$ cat src/rtl/dllp_ack_rx.sv
// ACK/NAK DLLP receiver: frames 3-word DLLPs, checks CRC-16 and the sequence window,
// and owns the replay timer and replay counter feeding the replay buffer.
module dllp_ack_rx #(
    parameter int TIMEOUT = 711
) (
    input  logic        clk,
    input  logic        rst,
    input  logic        dllp_valid,
    input  logic        dllp_sop,
    input  logic [15:0] dllp_word,
    input  logic        tlp_sent,
    input  logic [11:0] tx_seq,
    output logic [1:0]  ack_nack,
    output logic [11:0] seq,
    output logic        tim_out,
    output logic        retrain,
    output logic        dllp_err
);

    typedef enum logic [1:0] {
        ST_IDLE = 2'd0,
        ST_W1   = 2'd1,
        ST_W2   = 2'd2
    } state_t;

    localparam logic [7:0]  TYPE_ACK = 8'h00;
    localparam logic [7:0]  TYPE_NAK = 8'h10;
    localparam logic [11:0] TMO_LAST = 12'(TIMEOUT - 1);
    localparam logic [15:0] CRC_POLY = 16'h100B;

    function automatic logic [15:0] crc16_upd(input logic [15:0] crc_in, input logic [15:0] data);
        logic [15:0] c;
        c = crc_in;
        for (int i = 15; i >= 0; i--) begin
            if (c[15] ^ data[i]) begin
                c = {c[14:0], 1'b0} ^ CRC_POLY;
            end else begin
                c = {c[14:0], 1'b0};
            end
        end
        return c;
    endfunction

    state_t      state_q, state_d;
    logic [7:0]  type_q, type_d;
    logic [11:0] rxseq_q, rxseq_d;
    logic [15:0] crc_q, crc_d;
    logic [11:0] ackd_q, ackd_d;
    logic [11:0] last_tx_q, last_tx_d;
    logic [11:0] timer_q, timer_d;
    logic [1:0]  replay_q, replay_d;
    logic [1:0]  ack_nack_q, ack_nack_d;
    logic [11:0] seq_q, seq_d;
    logic        tim_out_q, tim_out_d;
    logic        retrain_q, retrain_d;
    logic        dllp_err_q, dllp_err_d;

    logic        w2_done_s;
    logic        crc_ok_s;
    logic        is_ack_s;
    logic        is_nak_s;
    logic [11:0] d_seq_s;
    logic [11:0] d_last_s;
    logic        ack_acc_s;
    logic        nak_acc_s;
    logic        running_s;
    logic        tim_fire_s;

    // Word framing: a SOP word always restarts framing, even mid-DLLP.
    always_comb begin
        state_d   = state_q;
        type_d    = type_q;
        rxseq_d   = rxseq_q;
        crc_d     = crc_q;
        w2_done_s = 1'b0;
        if (dllp_valid) begin
            if (dllp_sop) begin
                state_d = ST_W1;
                type_d  = dllp_word[15:8];
                crc_d   = crc16_upd(16'hFFFF, dllp_word);
            end else begin
                case (state_q)
                    ST_W1: begin
                        crc_d   = crc16_upd(crc_q, dllp_word);
                        rxseq_d = dllp_word[11:0];
                        state_d = ST_W2;
                    end
                    ST_W2: begin
                        w2_done_s = 1'b1;
                        state_d   = ST_IDLE;
                    end
                    default: begin
                        state_d = ST_IDLE;
                    end
                endcase
            end
        end else begin
            state_d = state_q;
        end
    end

    // Validation, replay timer, replay counter and output next-state.
    always_comb begin
        crc_ok_s   = (crc_q == dllp_word);
        is_ack_s   = (type_q == TYPE_ACK);
        is_nak_s   = (type_q == TYPE_NAK);
        d_seq_s    = rxseq_q - ackd_q;
        d_last_s   = last_tx_q - ackd_q;
        ack_acc_s  = w2_done_s && crc_ok_s && is_ack_s && (d_seq_s != 12'd0) && (d_seq_s <= d_last_s);
        nak_acc_s  = w2_done_s && crc_ok_s && is_nak_s && (d_seq_s <= d_last_s);
        running_s  = (last_tx_q != ackd_q);
        tim_fire_s = running_s && (timer_q == TMO_LAST);

        dllp_err_d = w2_done_s && (!crc_ok_s || ((is_ack_s || is_nak_s) && !ack_acc_s && !nak_acc_s));
        tim_out_d  = tim_fire_s;
        retrain_d  = 1'b0;
        replay_d   = replay_q;
        ack_nack_d = 2'b00;
        seq_d      = seq_q;
        ackd_d     = ackd_q;

        if (ack_acc_s || nak_acc_s) begin
            ack_nack_d = ack_acc_s ? 2'b01 : 2'b10;
            seq_d      = rxseq_q;
            ackd_d     = rxseq_q;
        end else begin
            ack_nack_d = 2'b00;
        end

        // Range check above used last_tx before this cycle's tlp_sent.
        if (tlp_sent) begin
            last_tx_d = tx_seq;
        end else begin
            last_tx_d = last_tx_q;
        end

        if (ack_acc_s) begin
            replay_d = 2'b00;
        end else if (nak_acc_s || tim_fire_s) begin
            replay_d  = replay_q + 2'd1;
            retrain_d = (replay_q == 2'd3);
        end else begin
            replay_d = replay_q;
        end

        if (last_tx_d == ackd_d) begin
            timer_d = 12'd0;
        end else if (ack_acc_s || nak_acc_s || tim_fire_s || !running_s) begin
            timer_d = 12'd0;
        end else begin
            timer_d = timer_q + 12'd1;
        end
    end

    // State and registered outputs.
    always_ff @(posedge clk or posedge rst) begin
        if (rst) begin
            state_q    <= ST_IDLE;
            type_q     <= 8'h00;
            rxseq_q    <= 12'h000;
            crc_q      <= 16'hFFFF;
            ackd_q     <= 12'hFFF;
            last_tx_q  <= 12'hFFF;
            timer_q    <= 12'd0;
            replay_q   <= 2'b00;
            ack_nack_q <= 2'b00;
            seq_q      <= 12'h000;
            tim_out_q  <= 1'b0;
            retrain_q  <= 1'b0;
            dllp_err_q <= 1'b0;
        end else begin
            state_q    <= state_d;
            type_q     <= type_d;
            rxseq_q    <= rxseq_d;
            crc_q      <= crc_d;
            ackd_q     <= ackd_d;
            last_tx_q  <= last_tx_d;
            timer_q    <= timer_d;
            replay_q   <= replay_d;
            ack_nack_q <= ack_nack_d;
            seq_q      <= seq_d;
            tim_out_q  <= tim_out_d;
            retrain_q  <= retrain_d;
            dllp_err_q <= dllp_err_d;
        end
    end

    assign ack_nack = ack_nack_q;
    assign seq      = seq_q;
    assign tim_out  = tim_out_q;
    assign retrain  = retrain_q;
    assign dllp_err = dllp_err_q;

endmodule

$ cat config.mk
export PLATFORM = asap7
export DESIGN_NAME = dllp_ack_rx
export DESIGN_NICKNAME = d
export VERILOG_FILES = /design/src/rtl/dllp_ack_rx.sv
export SDC_FILE = /design/constraint.sdc
export NUM_CORES = 1
export LEC_CHECK = 0
export BUFFER_PORTS_ARGS = -buffer_cell BUFx4_ASAP7_75t_R
export CAP_MARGIN = 10
export CELL_PAD_IN_SITES_DETAIL_PLACEMENT = 0
export CELL_PAD_IN_SITES_GLOBAL_PLACEMENT = 1
export CORE_ASPECT_RATIO = 0.75
export CORE_MARGIN = 2
export CORE_UTILIZATION = 50
export CORNER = TC
export CTS_CLUSTER_SIZE = 28
export DETAILED_ROUTE_END_ITERATION = 7
export PLACE_DENSITY_LB_ADDON = 0.1
export SYNTH_ARGS = -nofsm -noshare
export SYNTH_HDL_FRONTEND = slang
export SYNTH_SLANG_ARGS = --single-unit
$ cat constraint.sdc
# times in ps, capacitances in fF
create_clock -name clk -period 1020 [get_ports clk]
set_clock_uncertainty 20 [all_clocks]
set_input_delay 0 -clock clk [delete_from_list [all_inputs] [get_ports clk]]
set_output_delay 0 -clock clk [all_outputs]
set_load 3 [all_outputs]
==> results by group, run 1 <==
Final layout
  – Layout cell share with drive strength beyond 1: about 48%
  – Final net count: 1075
  – Syn-to-layout area delta: 18.1%
  – N_diodes: 0
  – Non-Filler Instances: about 1100
  – Final Instance Area: 133 µm²
  – Final core utilization: 60.7%

Global routing
  – Tot GR Track Use: under 10%
  – Vias in the first global route: 7517
  – Global route overflow: 0
  – Largest net degree at the start of global routing: 60
  – First-pass GRT wire length: 3970 µm

Power and ir drop
  – LEAKAGE: between 100 and 150 nW
  – IR drop worst, VDD: roughly 0.0041 V
  – P per Cell Area: between 5000 and 6000 nW/µm²

Clocking
  – Setup Buffers After CTS: 0
  – H-Tree Depth: 3
  – Cts repair resizes: 0
  – Worst skew pair latency: 69 ps
  – Clk slew on worst S/H paths: approximately 32 ps
  – CTS Buf Count: 9
  – Clock buffer depth: 2
  – # hold bufs at CTS: approximately 130
  – Clock Sink Count: 93
  – Root Driver: BUFx4
  – TritonCTS clock tree: built

Yosys
  – Main combinational cell family by area after synthesis: XOR/XNOR gates
  – Adder-Cell Fraction of Synth Area: under 10%
  – Sequential fraction of the synthesis area: approximately 31%
  – Post-synthesis xor/xnor area fraction: approximately a quarter
  – Library cells used by synthesis: 48
  – Simple-Gate Fraction of Synth Area: roughly 17%
  – Ys Warns: 1
  – Post-Syn Area: around 110 µm²
  – Yosys reg bits: 93
  – Avg Inst Size Synth: between 0.1 and 0.15 µm²
  – Post-Syn Instances: 795
  – Post-synthesis compound-gate area fraction: roughly 18%

Placement
  – Placed Cells incl. Taps: around 1000
  – DPL Wire Length: around 1900 µm
  – Placed cell area: 122 µm²
  – GPL Wtd Cong: 0.596
  – PortBufs: 49

Run
  – Max Cap Viol: 0

Route
  – Via-to-Cell Ratio: ~7.3
  – Routed vias: approximately 8300
  – WL final: approximately 2500 µm
  – Avg WL per Cell: 2.23 µm
  – DRC viols: 0
  – TritonRoute pass-1 iters: 4
  – Final ANT Viol Nets: 0
  – Initial DRC Count: around 210

Floorplan
  – Starting density of the core: around half
  – Die ar.: between 300 and 400 µm²
  – Core area: 219 µm²
  – I/O pins: 50
  – Row count: 47
  – Vert. Die Dim: 17.0 µm
  – Die Span X: 21.3 µm

Status
  – Outcome: complete, no violations

Setup path
  – R2r startpoint: ackd_q[0]
  – Register-to-Register Setup Slack: between 100 and 150 ps
  – Required time worst endpoint: between 1000 and 1500 ps
  – Worst R2R Path Depth: 17
  – CP max FO: 19
  – Crit Path Category: flip-flop to flip-flop
  – Arrival time at the worst endpoint: between 900 and 1000 ps
  – Crit. End Element: flip-flop
  – Critical Path Start Type: flip-flop
  – RR Endpoint: timer_q[2]

Min path
  – HP Start: tlp_sent
  – Hold Crit Depth: 4
  – Hold Crit Endpoint: last_tx_q[10]
  – Min-delay worst type: input pin to flip-flop

STA
  – Setup TNS: 0 ps
  – Final period util: 86.5%
  – Slew @ Worst Pin: between 200 and 250 ps
  – Setup-failing EPs final: 0
  – Fin. Hold Viols: 0
  – RSZ-0062 raised after global routing: no
  – Worst slew margin: between 20 and 30%
  – Fin crit period: around 880 ps
  – Top achievable clock speed: 1130 MHz
  – Max-slew violations: 0
-- state kept, by name (all words and copies together), names as in the netlist, 8 cells and up --
| name | count |
|---|---|
| ackd_q | 12 |
| crc_q | 16 |
| last_tx_q | 12 |
| rxseq_q | 12 |
| seq | 12 |
| timer_q | 12 |
| type_q | 8 |
-- cells in the mapped netlist (all sizes together) --
master / instances / area, µm²
XNOR2: 124 / 20.0
DFFASRHQN: 93 / 35.3
INV: 81 / 3.60
NAND2: 59 / 5.16
XOR2: 56 / 8.98
AO21: 41 / 3.60
BUF: 39 / 3.12
OA21: 39 / 3.98
NOR2: 34 / 2.97
AND2: 30 / 2.62
AOI21: 28 / 3.27
AND4: 26 / 2.73
AND3: 23 / 2.08
OA211: 20 / 2.33
OR3: 14 / 1.22
AO22: 10 / 1.31
MAJ: 10 / 1.31
OAI21: 9 / 1.05
AND5: 8 / 0.933
OAI22: 6 / 0.875
OR2: 6 / 0.525
AO221: 5 / 0.729
AO32: 5 / 0.583
OR5: 5 / 0.583
AOI22: 4 / 0.583
OA22: 3 / 0.437
OR4: 3 / 0.321
AO222: 2 / 0.350
AOI221: 2 / 0.408
FA: 2 / 0.408
AO211: 1 / 0.233
AO31: 1 / 0.233
AOI211: 1 / 0.175
NAND3: 1 / 0.160
NOR3: 1 / 0.160
OA222: 1 / 0.175
OA31: 1 / 0.219
TIEHI: 1 / 0.0437
-- how the worst max path moves through the flow --
stage	startpoint	to	slack [ps]
floorplan	ackd_q[0]	timer_q[2]	281
detailed placement	ackd_q[0]	timer_q[2]	154
global route	ackd_q[0]	timer_q[8]	115
CTS	ackd_q[0]	timer_q[2]	150
global placement	ackd_q[0]	timer_q[9]	165
finish	ackd_q[0]	timer_q[2]	137
-- worst max-delay path, stage by stage (launching register included) --
cell	delay [ps]
DFFASRHQNx1	83
INVx1	27
AND2x2	33
FAx1	28
MAJx2	38
OA211x2	34
AO21x2	32
OA211x2	40
OR4x2	53
XOR2x2	40
AND5x1	47
AO221x1	60
OA22x2	41
OR3x1	97
AOI21x1	32
XOR2x2	42
OR5x1	56
AND4x2	51
-- area by class of cell --
class / instances / area (µm²)
inverters: 81 / 3.63
repair buffers: 181 / 14.6
tie cells: 93 / 4.07
clock inverters: 7 / 1.20
clock buffers: 9 / 0.919
well taps: 94 / 2.74
fillers: 1136 / 86.1
flip-flops and latches: 93 / 35.3
multi-input cells: 581 / 70.8
-- cells in the final DEF, fill, tap and decap left out, types with 6 or more instances in the layout --
master / n
XOR2x2: 56
TIEHIx1: 93
NOR2x1: 34
XNOR2x1: 10
XNOR2x2: 114
BUFx2: 131
MAJx2: 10
OR3x1: 14
AND4x1: 21
AND3x1: 18
INVx1: 77
AOI21x1: 28
NAND2x1: 59
BUFx4: 58
OA211x2: 20
DFFASRHQNx1: 93
OA21x2: 39
AND2x2: 30
AND5x1: 8
AO21x1: 40
AO22x1: 10
OAI22x1: 6
OAI21x1: 9
OR2x2: 6
-- layer usage --
metal / up-vias / wire length, µm / track usage [%]
M1: 3047 / - / -
M2: 4681 / 1060 / 21.5
M3: 490 / 1170 / 15.8
M4: 47 / 245 / 2.21
M5: 0 / 54 / 1.50
M6: 0 / 0 / 0
M7: - / 0 / 0
-- power breakdown --
part | switching, mW | internal (mW)
Combinational | 0.204 | 0.338
Clock | 0.0449 | 0.0208
Sequential | 0.0250 | 0.120
Total | 0.274 | 0.478
-- logic make-up after synthesis --
kind of cell	after synthesis
buffers and inverters	120
other	1
DFF	93
AOI/OAI and AO/OA	179
and+or+nand+nor	210
adders and majority gates	12
xor gates and xnor gates	180
-- stage by stage --
stage	hold slack (ps)	setup WS [ps]	power [mW]
global route	0.333	115	0.775
finish	2.21	137	0.752
detailed placement	7.04	154	0.672
CTS	0.126	150	0.750
global placement	6.73	165	0.667
floorplan	-9.39	281	0.631
No activity file was read; power rests on OpenSTA's default activity.
==> inputs of run 2 (changes only) <==
Settings changed: PLACE_DENSITY set to 0.84, PLACE_DENSITY_LB_ADDON 0.1 to not set.
==> results by group, run 2 (synthesis gave the netlist of run 1 again) <==
Route
  – Routed length on M4: 277 µm (+13%)
  – Initial DRC Count: 217 (+4.3%)
  – WL final: 2480 µm (-2.1%)
  – TritonRoute pass-1 iters: 4 (unchanged)
  – Routed vias: 8251 (-0.17%)
  – WL M2: 1040 µm (-2.0%)
  – Via-to-Cell Ratio: 7.23 (-0.43%)
  – Final ANT Viol Nets: 0 (unchanged)
  – DRC viols: 0 (unchanged)
  – M3 Wirelength: 1120 µm (-4.9%)
  – Avg WL per Cell: 2.17 µm (-2.4%)

Setup path
  – CP Cell Sequence: INVx1 -> AND2x2 -> FAx1 -> MAJx2 -> OA211x2 -> AO21x2 -> OA211x2 -> OR4x2 -> XOR2x2 -> AND5x1 -> AO221x1 -> OA22x2 -> OR3x1 -> AOI21x1 -> XOR2x2 -> OR5x1 -> AND4x2
  – Crit. End Element: flip-flop
  – R2r startpoint: ackd_q[0]
  – Crit path buffers/inverters: 1 (unchanged)
  – CP delay by family, top: simple AND/OR/NAND/NOR gates
  – Arrival time at the worst endpoint: 902 ps (-11 ps)
  – CP max FO: 19 (unchanged)
  – Crit path launch: ackd_q[0]
  – CP max stage delay: 95 ps (-2 ps)
  – Critical Path Start Type: flip-flop
  – Crit Path Category: flip-flop to flip-flop
  – Max stage delay cell, worst path: OR3x1
  – Required time worst endpoint: 1051 ps (about the same)

Floorplan
  – Core area: 219 µm² (unchanged)
  – Vert. Die Dim: 17.0 µm (unchanged)
  – Die Span X: 21.3 µm (unchanged)
  – Starting density of the core: 51.4% (unchanged)
  – I/O pins: 50 (unchanged)
  – Row count: 47 (unchanged)
  – Die ar.: 363 µm² (unchanged)

STA
  – Fin. Hold Viols: 0 (unchanged)
  – Worst slew margin: 27.9% (-1.4 points)
  – Setup WS post-layout: 149 ps (+11.5 ps)
  – Fin crit period: 871 ps (-11.5 ps)
  – WHS: 2.41 ps (+0.197 ps)
  – Top achievable clock speed: 1150 MHz (+1.3%)
  – Setup TNS: 0 ps (unchanged)
  – Slew @ Worst Pin: 231 ps (+4.57 ps)
  – RSZ-0062 raised after global routing: no
  – Setup-failing EPs final: 0 (unchanged)
  – Final period util: 85.4% (-1.1 points)
  – Max-slew violations: 0 (unchanged)

Clocking
  – Worst skew pair latency: 69 ps (about the same)
  – Setup Buffers After CTS: 0 (unchanged)
  – Root Driver: BUFx4
  – Clock buffer depth: 2 (unchanged)
  – Clock Sink Count: 93 (unchanged)
  – H-Tree Depth: 3 (unchanged)
  – Clk slew on worst S/H paths: 33 ps (about the same)
  – TritonCTS clock tree: built
  – Cts repair resizes: 0 (unchanged)
  – CTS Buf Count: 9 (unchanged)

Placement
  – GPL Wtd Cong: 0.570 (-4.3%)
  – PortBufs: 49 (unchanged)
  – DPL Wire Length: 1830 µm (-4.1%)
  – Setup WS pre-CTS: 161 ps (+7.72 ps)

Final layout
  – N_diodes: 0 (unchanged)
  – Commonest non-fill, non-tap cell in the layout: BUFx2
  – Number of flip-flops in the largest register: 16 (unchanged)
  – Final net count: 1078 (+0.28%)
  – Commonest cells after routing, fill and taps aside: BUFx2 (134), XNOR2x2 (114), DFFASRHQNx1 (93), TIEHIx1 (93), INVx1 (77)
  – Layout cell share with drive strength beyond 1: 47.7% (+0.15 points)
  – Largest Register: crc_q
  – Syn-to-layout area delta: 18.8%

Run
  – Max Cap Viol: 0 (unchanged)

Global routing
  – Global route overflow: 0 (unchanged)
  – Largest net degree at the start of global routing: 40 (-33%)
  – Tot GR Track Use: 8.32% (-0.12 points)
  – Vias in the first global route: 7255 (-3.5%)
  – First-pass GRT wire length: 3880 µm (-2.2%)

Status
  – Outcome: complete, no violations

Power and ir drop
  – IR drop worst, VDD: 0.00528 V (+28%)
  – LEAKAGE: 100 nW (+0.42%)
  – Power, Total: 753 µW (+0.14%)
  – P per Cell Area: 5620 nW/µm² (-0.42%)

Min path
  – HP Start: tlp_sent
  – Min-delay worst type: input pin to flip-flop
## run 2: changes by cell type in the layout (fill, tap and decap cells not counted)
cell	delta
INVx8	-2
BUFx10	+1
INVx4	-3
INVx5	+2
BUFx2	+3
CKINVDCx8	+1
CKINVDCx6p67	+1
## run 2: through the flow
step	util (%)	instances	cell area (µm²)
after floorplan	-	887	117
after global placement	55.4	992	122
after detailed placement	55.4	992	122
after CTS	61.1	1142	134
after global routing	61.1	1142	134
final	61.1	1142	134
## run 2: power by group
part | leakage, nW | switching (mW) | internal, mW
sequential | 17.1 | 0.0254 | 0.120
clock | 2.31 | 0.0446 | 0.0248
combinational | 81.0 | 0.201 | 0.337
## run 2: final timing paths
path,endpoint,slack [ps],cells past startpoint
hold reg to reg,seq[6],36,1
min in group asynchronous,timer_q[2],9,6
hold / removal,last_tx_q[5],2,4
setup reg to reg,timer_q[4],149,17
max in group asynchronous,last_tx_q[6],811,7
setup / recovery,timer_q[4],149,17
## run 2: layer usage
metal  track usage (%)  vias up  share of wire, %
M1                   -     3056                 -
M2                21.6     4623                42
M3                15.3      527                45
M4                2.26       45                11
M5                1.33        0               1.9
M6                   0        0                 0
M7                   0        -                 0
## run 2: timing repair
item | in CTS | in global routing
hold endpoints to repair | 105 | 0
setup endpoints to repair | 0 | 0
hold buffers | 134 | 0
## run 2: area by class of cell
cell class | instances | area [µm²]
fill | 1148 | 85.3
inverter | 81 | 3.63
timing repair buffer | 184 | 14.9
tap | 94 | 2.74
clock inverter | 6 | 1.52
sequential | 93 | 35.3
multi-input combinational | 581 | 70.8
tie | 93 | 4.07
clock buffer | 10 | 1.12
## run 2: worst reg2reg max path, stage by stage, from the launching register on
cell         delay, ps
DFFASRHQNx1         83
INVx1               27
AND2x2              33
FAx1                28
MAJx2               38
OA211x2             34
AO21x2              31
OA211x2             39
OR4x2               54
XOR2x2              40
AND5x1              47
AO221x1             59
OA22x2              43
OR3x1               95
AOI21x1             38
XOR2x2              41
OR5x1               53
AND4x2              52
==> inputs of run 3 (changes only) <==
Settings changed: CORE_MARGIN 2 to not set.
==> results by group, run 3 (synthesis gave the netlist of run 1 again) <==
Status
  – Outcome: finished, violations left
  – Failing checks: hold timing

Setup path
  – Crit path buffers/inverters: 1 (unchanged)
  – Crit. End Element: flip-flop
  – Critical Path Start Type: flip-flop
  – Crit Path Category: flip-flop to flip-flop
  – Max stage delay cell, worst path: OR3x1
  – CP max FO: 19 (unchanged)
  – Arrival time at the worst endpoint: 904 ps (about the same)
  – CP Cell Sequence: INVx1 -> AND2x2 -> FAx1 -> MAJx2 -> OA211x2 -> AO21x2 -> OA211x2 -> OR4x2 -> XOR2x2 -> AND5x1 -> AO221x1 -> OA22x2 -> OR3x1 -> AOI21x1 -> XOR2x2 -> OR5x1 -> AND4x2
  – Required time worst endpoint: 1052 ps (about the same)
  – CP max stage delay: 95 ps (about the same)
  – CP delay by family, top: simple AND/OR/NAND/NOR gates

STA
  – Fin crit period: 871 ps (+0.0910 ps)
  – Max-slew violations: 0 (unchanged)
  – Worst slew margin: 14.0% (-14 points)
  – Top achievable clock speed: 1150 MHz (about the same)
  – Fin. Hold Viols: 1 (+1)
  – Setup TNS: 0 ps (unchanged)
  – Slew @ Worst Pin: 275 ps (+44.5 ps)
  – WHS: -0.323 ps (-2.73 ps)
  – RSZ-0062 raised after global routing: no
  – Setup-failing EPs final: 0 (unchanged)
  – Final period util: 85.4% (about the same)

Final layout
  – N_diodes: 0 (unchanged)
  – Final net count: 1077 (-0.093%)
  – Layout cell share with drive strength beyond 1: 47.7% (-0.050 points)
  – Syn-to-layout area delta: 18.5%
  – Largest Register: crc_q
  – Fillers: 1173 (+2.2%)
  – Commonest cells after routing, fill and taps aside: BUFx2 (133), XNOR2x2 (114), DFFASRHQNx1 (93), TIEHIx1 (93), INVx1 (77)
  – Number of flip-flops in the largest register: 16 (unchanged)
  – Commonest non-fill, non-tap cell in the layout: BUFx2

Floorplan
  – I/O pins: 50 (unchanged)
  – Die ar.: 290 µm² (-20%)
  – Starting density of the core: 51.4% (unchanged)
  – Row count: 47 (unchanged)
  – Die Span X: 19.3 µm (-9.4%)
  – Core area: 219 µm² (unchanged)
  – Vert. Die Dim: 15.0 µm (-12%)

Clocking
  – CTS Buf Count: 9 (unchanged)
  – Root Driver: BUFx4
  – Worst skew pair latency: 71 ps (+2 ps)
  – Clk slew on worst S/H paths: 36 ps (+3 ps)
  – TritonCTS clock tree: built
  – H-Tree Depth: 3 (unchanged)
  – Clock Sink Count: 93 (unchanged)
  – Clock buffer depth: 2 (unchanged)
  – Setup Buffers After CTS: 0 (unchanged)

Global routing
  – Largest net degree at the start of global routing: 58 (+45%)
  – Vias in the first global route: 7202 (-0.73%)
  – Global route overflow: 0 (unchanged)
  – Tot GR Track Use: 10.2% (+1.9 points)
  – First-pass GRT wire length: 3760 µm (-3.1%)

Power and ir drop
  – LEAKAGE: 100 nW (about the same)
  – IR drop worst, VDD: 0.00497 V (-5.7%)
  – Power, Total: 752 µW (-0.13%)
  – P per Cell Area: 5630 nW/µm² (about the same)

Route
  – Avg WL per Cell: 2.12 µm (-2.5%)
  – Initial DRC Count: 168 (-23%)
  – DRC viols: 0 (unchanged)
  – Via-to-Cell Ratio: 7.19 (-0.46%)
  – TritonRoute pass-1 iters: 4 (unchanged)
  – Final ANT Viol Nets: 0 (unchanged)
  – Routed vias: 8206 (-0.55%)
  – WL final: 2420 µm (-2.6%)

Run
  – Max Cap Viol: 0 (unchanged)

Min path
  – Min-delay worst type: input pin to flip-flop

Placement
  – GPL Wtd Cong: 0.588 (+3.2%)
  – DPL Wire Length: 1760 µm (-3.8%)
  – PortBufs: 49 (unchanged)
==> run 3: tightest hold or removal path, delay by kind of cell <==
family	cells	cell delay (ps)
compound gates	1	25
simple gates	1	14
buf+inv	3	72
==> run 3: power breakdown <==
part | leakage (nW) | internal [mW] | switching, mW
Sequential | 17.1 | 0.120 | 0.0250
Clock | 2.36 | 0.0249 | 0.0453
Combinational | 80.9 | 0.338 | 0.199
==> run 3: routing by layer <==
layer  track usage [%]  wire [µm]  vias to the layer above
M3                18.7       1100                      447
M5                1.69         43                        0
M1                   -          -                     3055
M4                2.41        235                       36
M6                   0          0                        0
M7                   0          0                        -
M2                27.4       1040                     4668
==> run 3: area by class of cell <==
type / count / area [µm²] / area share [%]
Multi-Input combinational cell: 581 / 70.8 / 52.9
Tie cell: 93 / 4.07 / 3.04
Clock buffer: 10 / 1.12 / 0.840
Timing Repair Buffer: 183 / 14.8 / 11.1
Tap cell: 94 / 2.74 / 2.05
Sequential cell: 93 / 35.3 / 26.4
Inverter: 81 / 3.63 / 2.72
Clock inverter: 6 / 1.33 / 0.992
==> run 3: metrics by stage <==
step / instances / hold WS, ps / setup slack (ps) / util [%] / instance area, µm²
floorplan: 887 / -9.39 / 281 / - / 117
global placement: 992 / 6.62 / 168 / 55.4 / 122
detailed placement: 992 / 7.01 / 158 / 55.4 / 122
CTS: 1140 / 0.899 / 155 / 60.9 / 134
global route: 1141 / 3.55 / 120 / 61.0 / 134
finish: 1141 / -0.323 / 149 / 61.0 / 134
==> run 3: path summary, 6_finish.rpt <==
check / slack [ps] / end / start / cells past startpoint
worst max-delay path: 149 / timer_q[8] / ackd_q[0] / 17
worst min-delay path: -0.3 / last_tx_q[10] / tlp_sent / 5
worst max register to register: 149 / timer_q[8] / ackd_q[0] / 17
worst min register to register: 36 / seq[7] / seq[7] / 1
max in group asynchronous: 827 / last_tx_q[3] / rst / 6
min in group asynchronous: 2 / state_q[0] / rst / 6
==> run 3: timing repair <==
action	CTS	global route
endpoints found under the hold margin	87	6
hold buffers	132	1
resized for setup	0	0
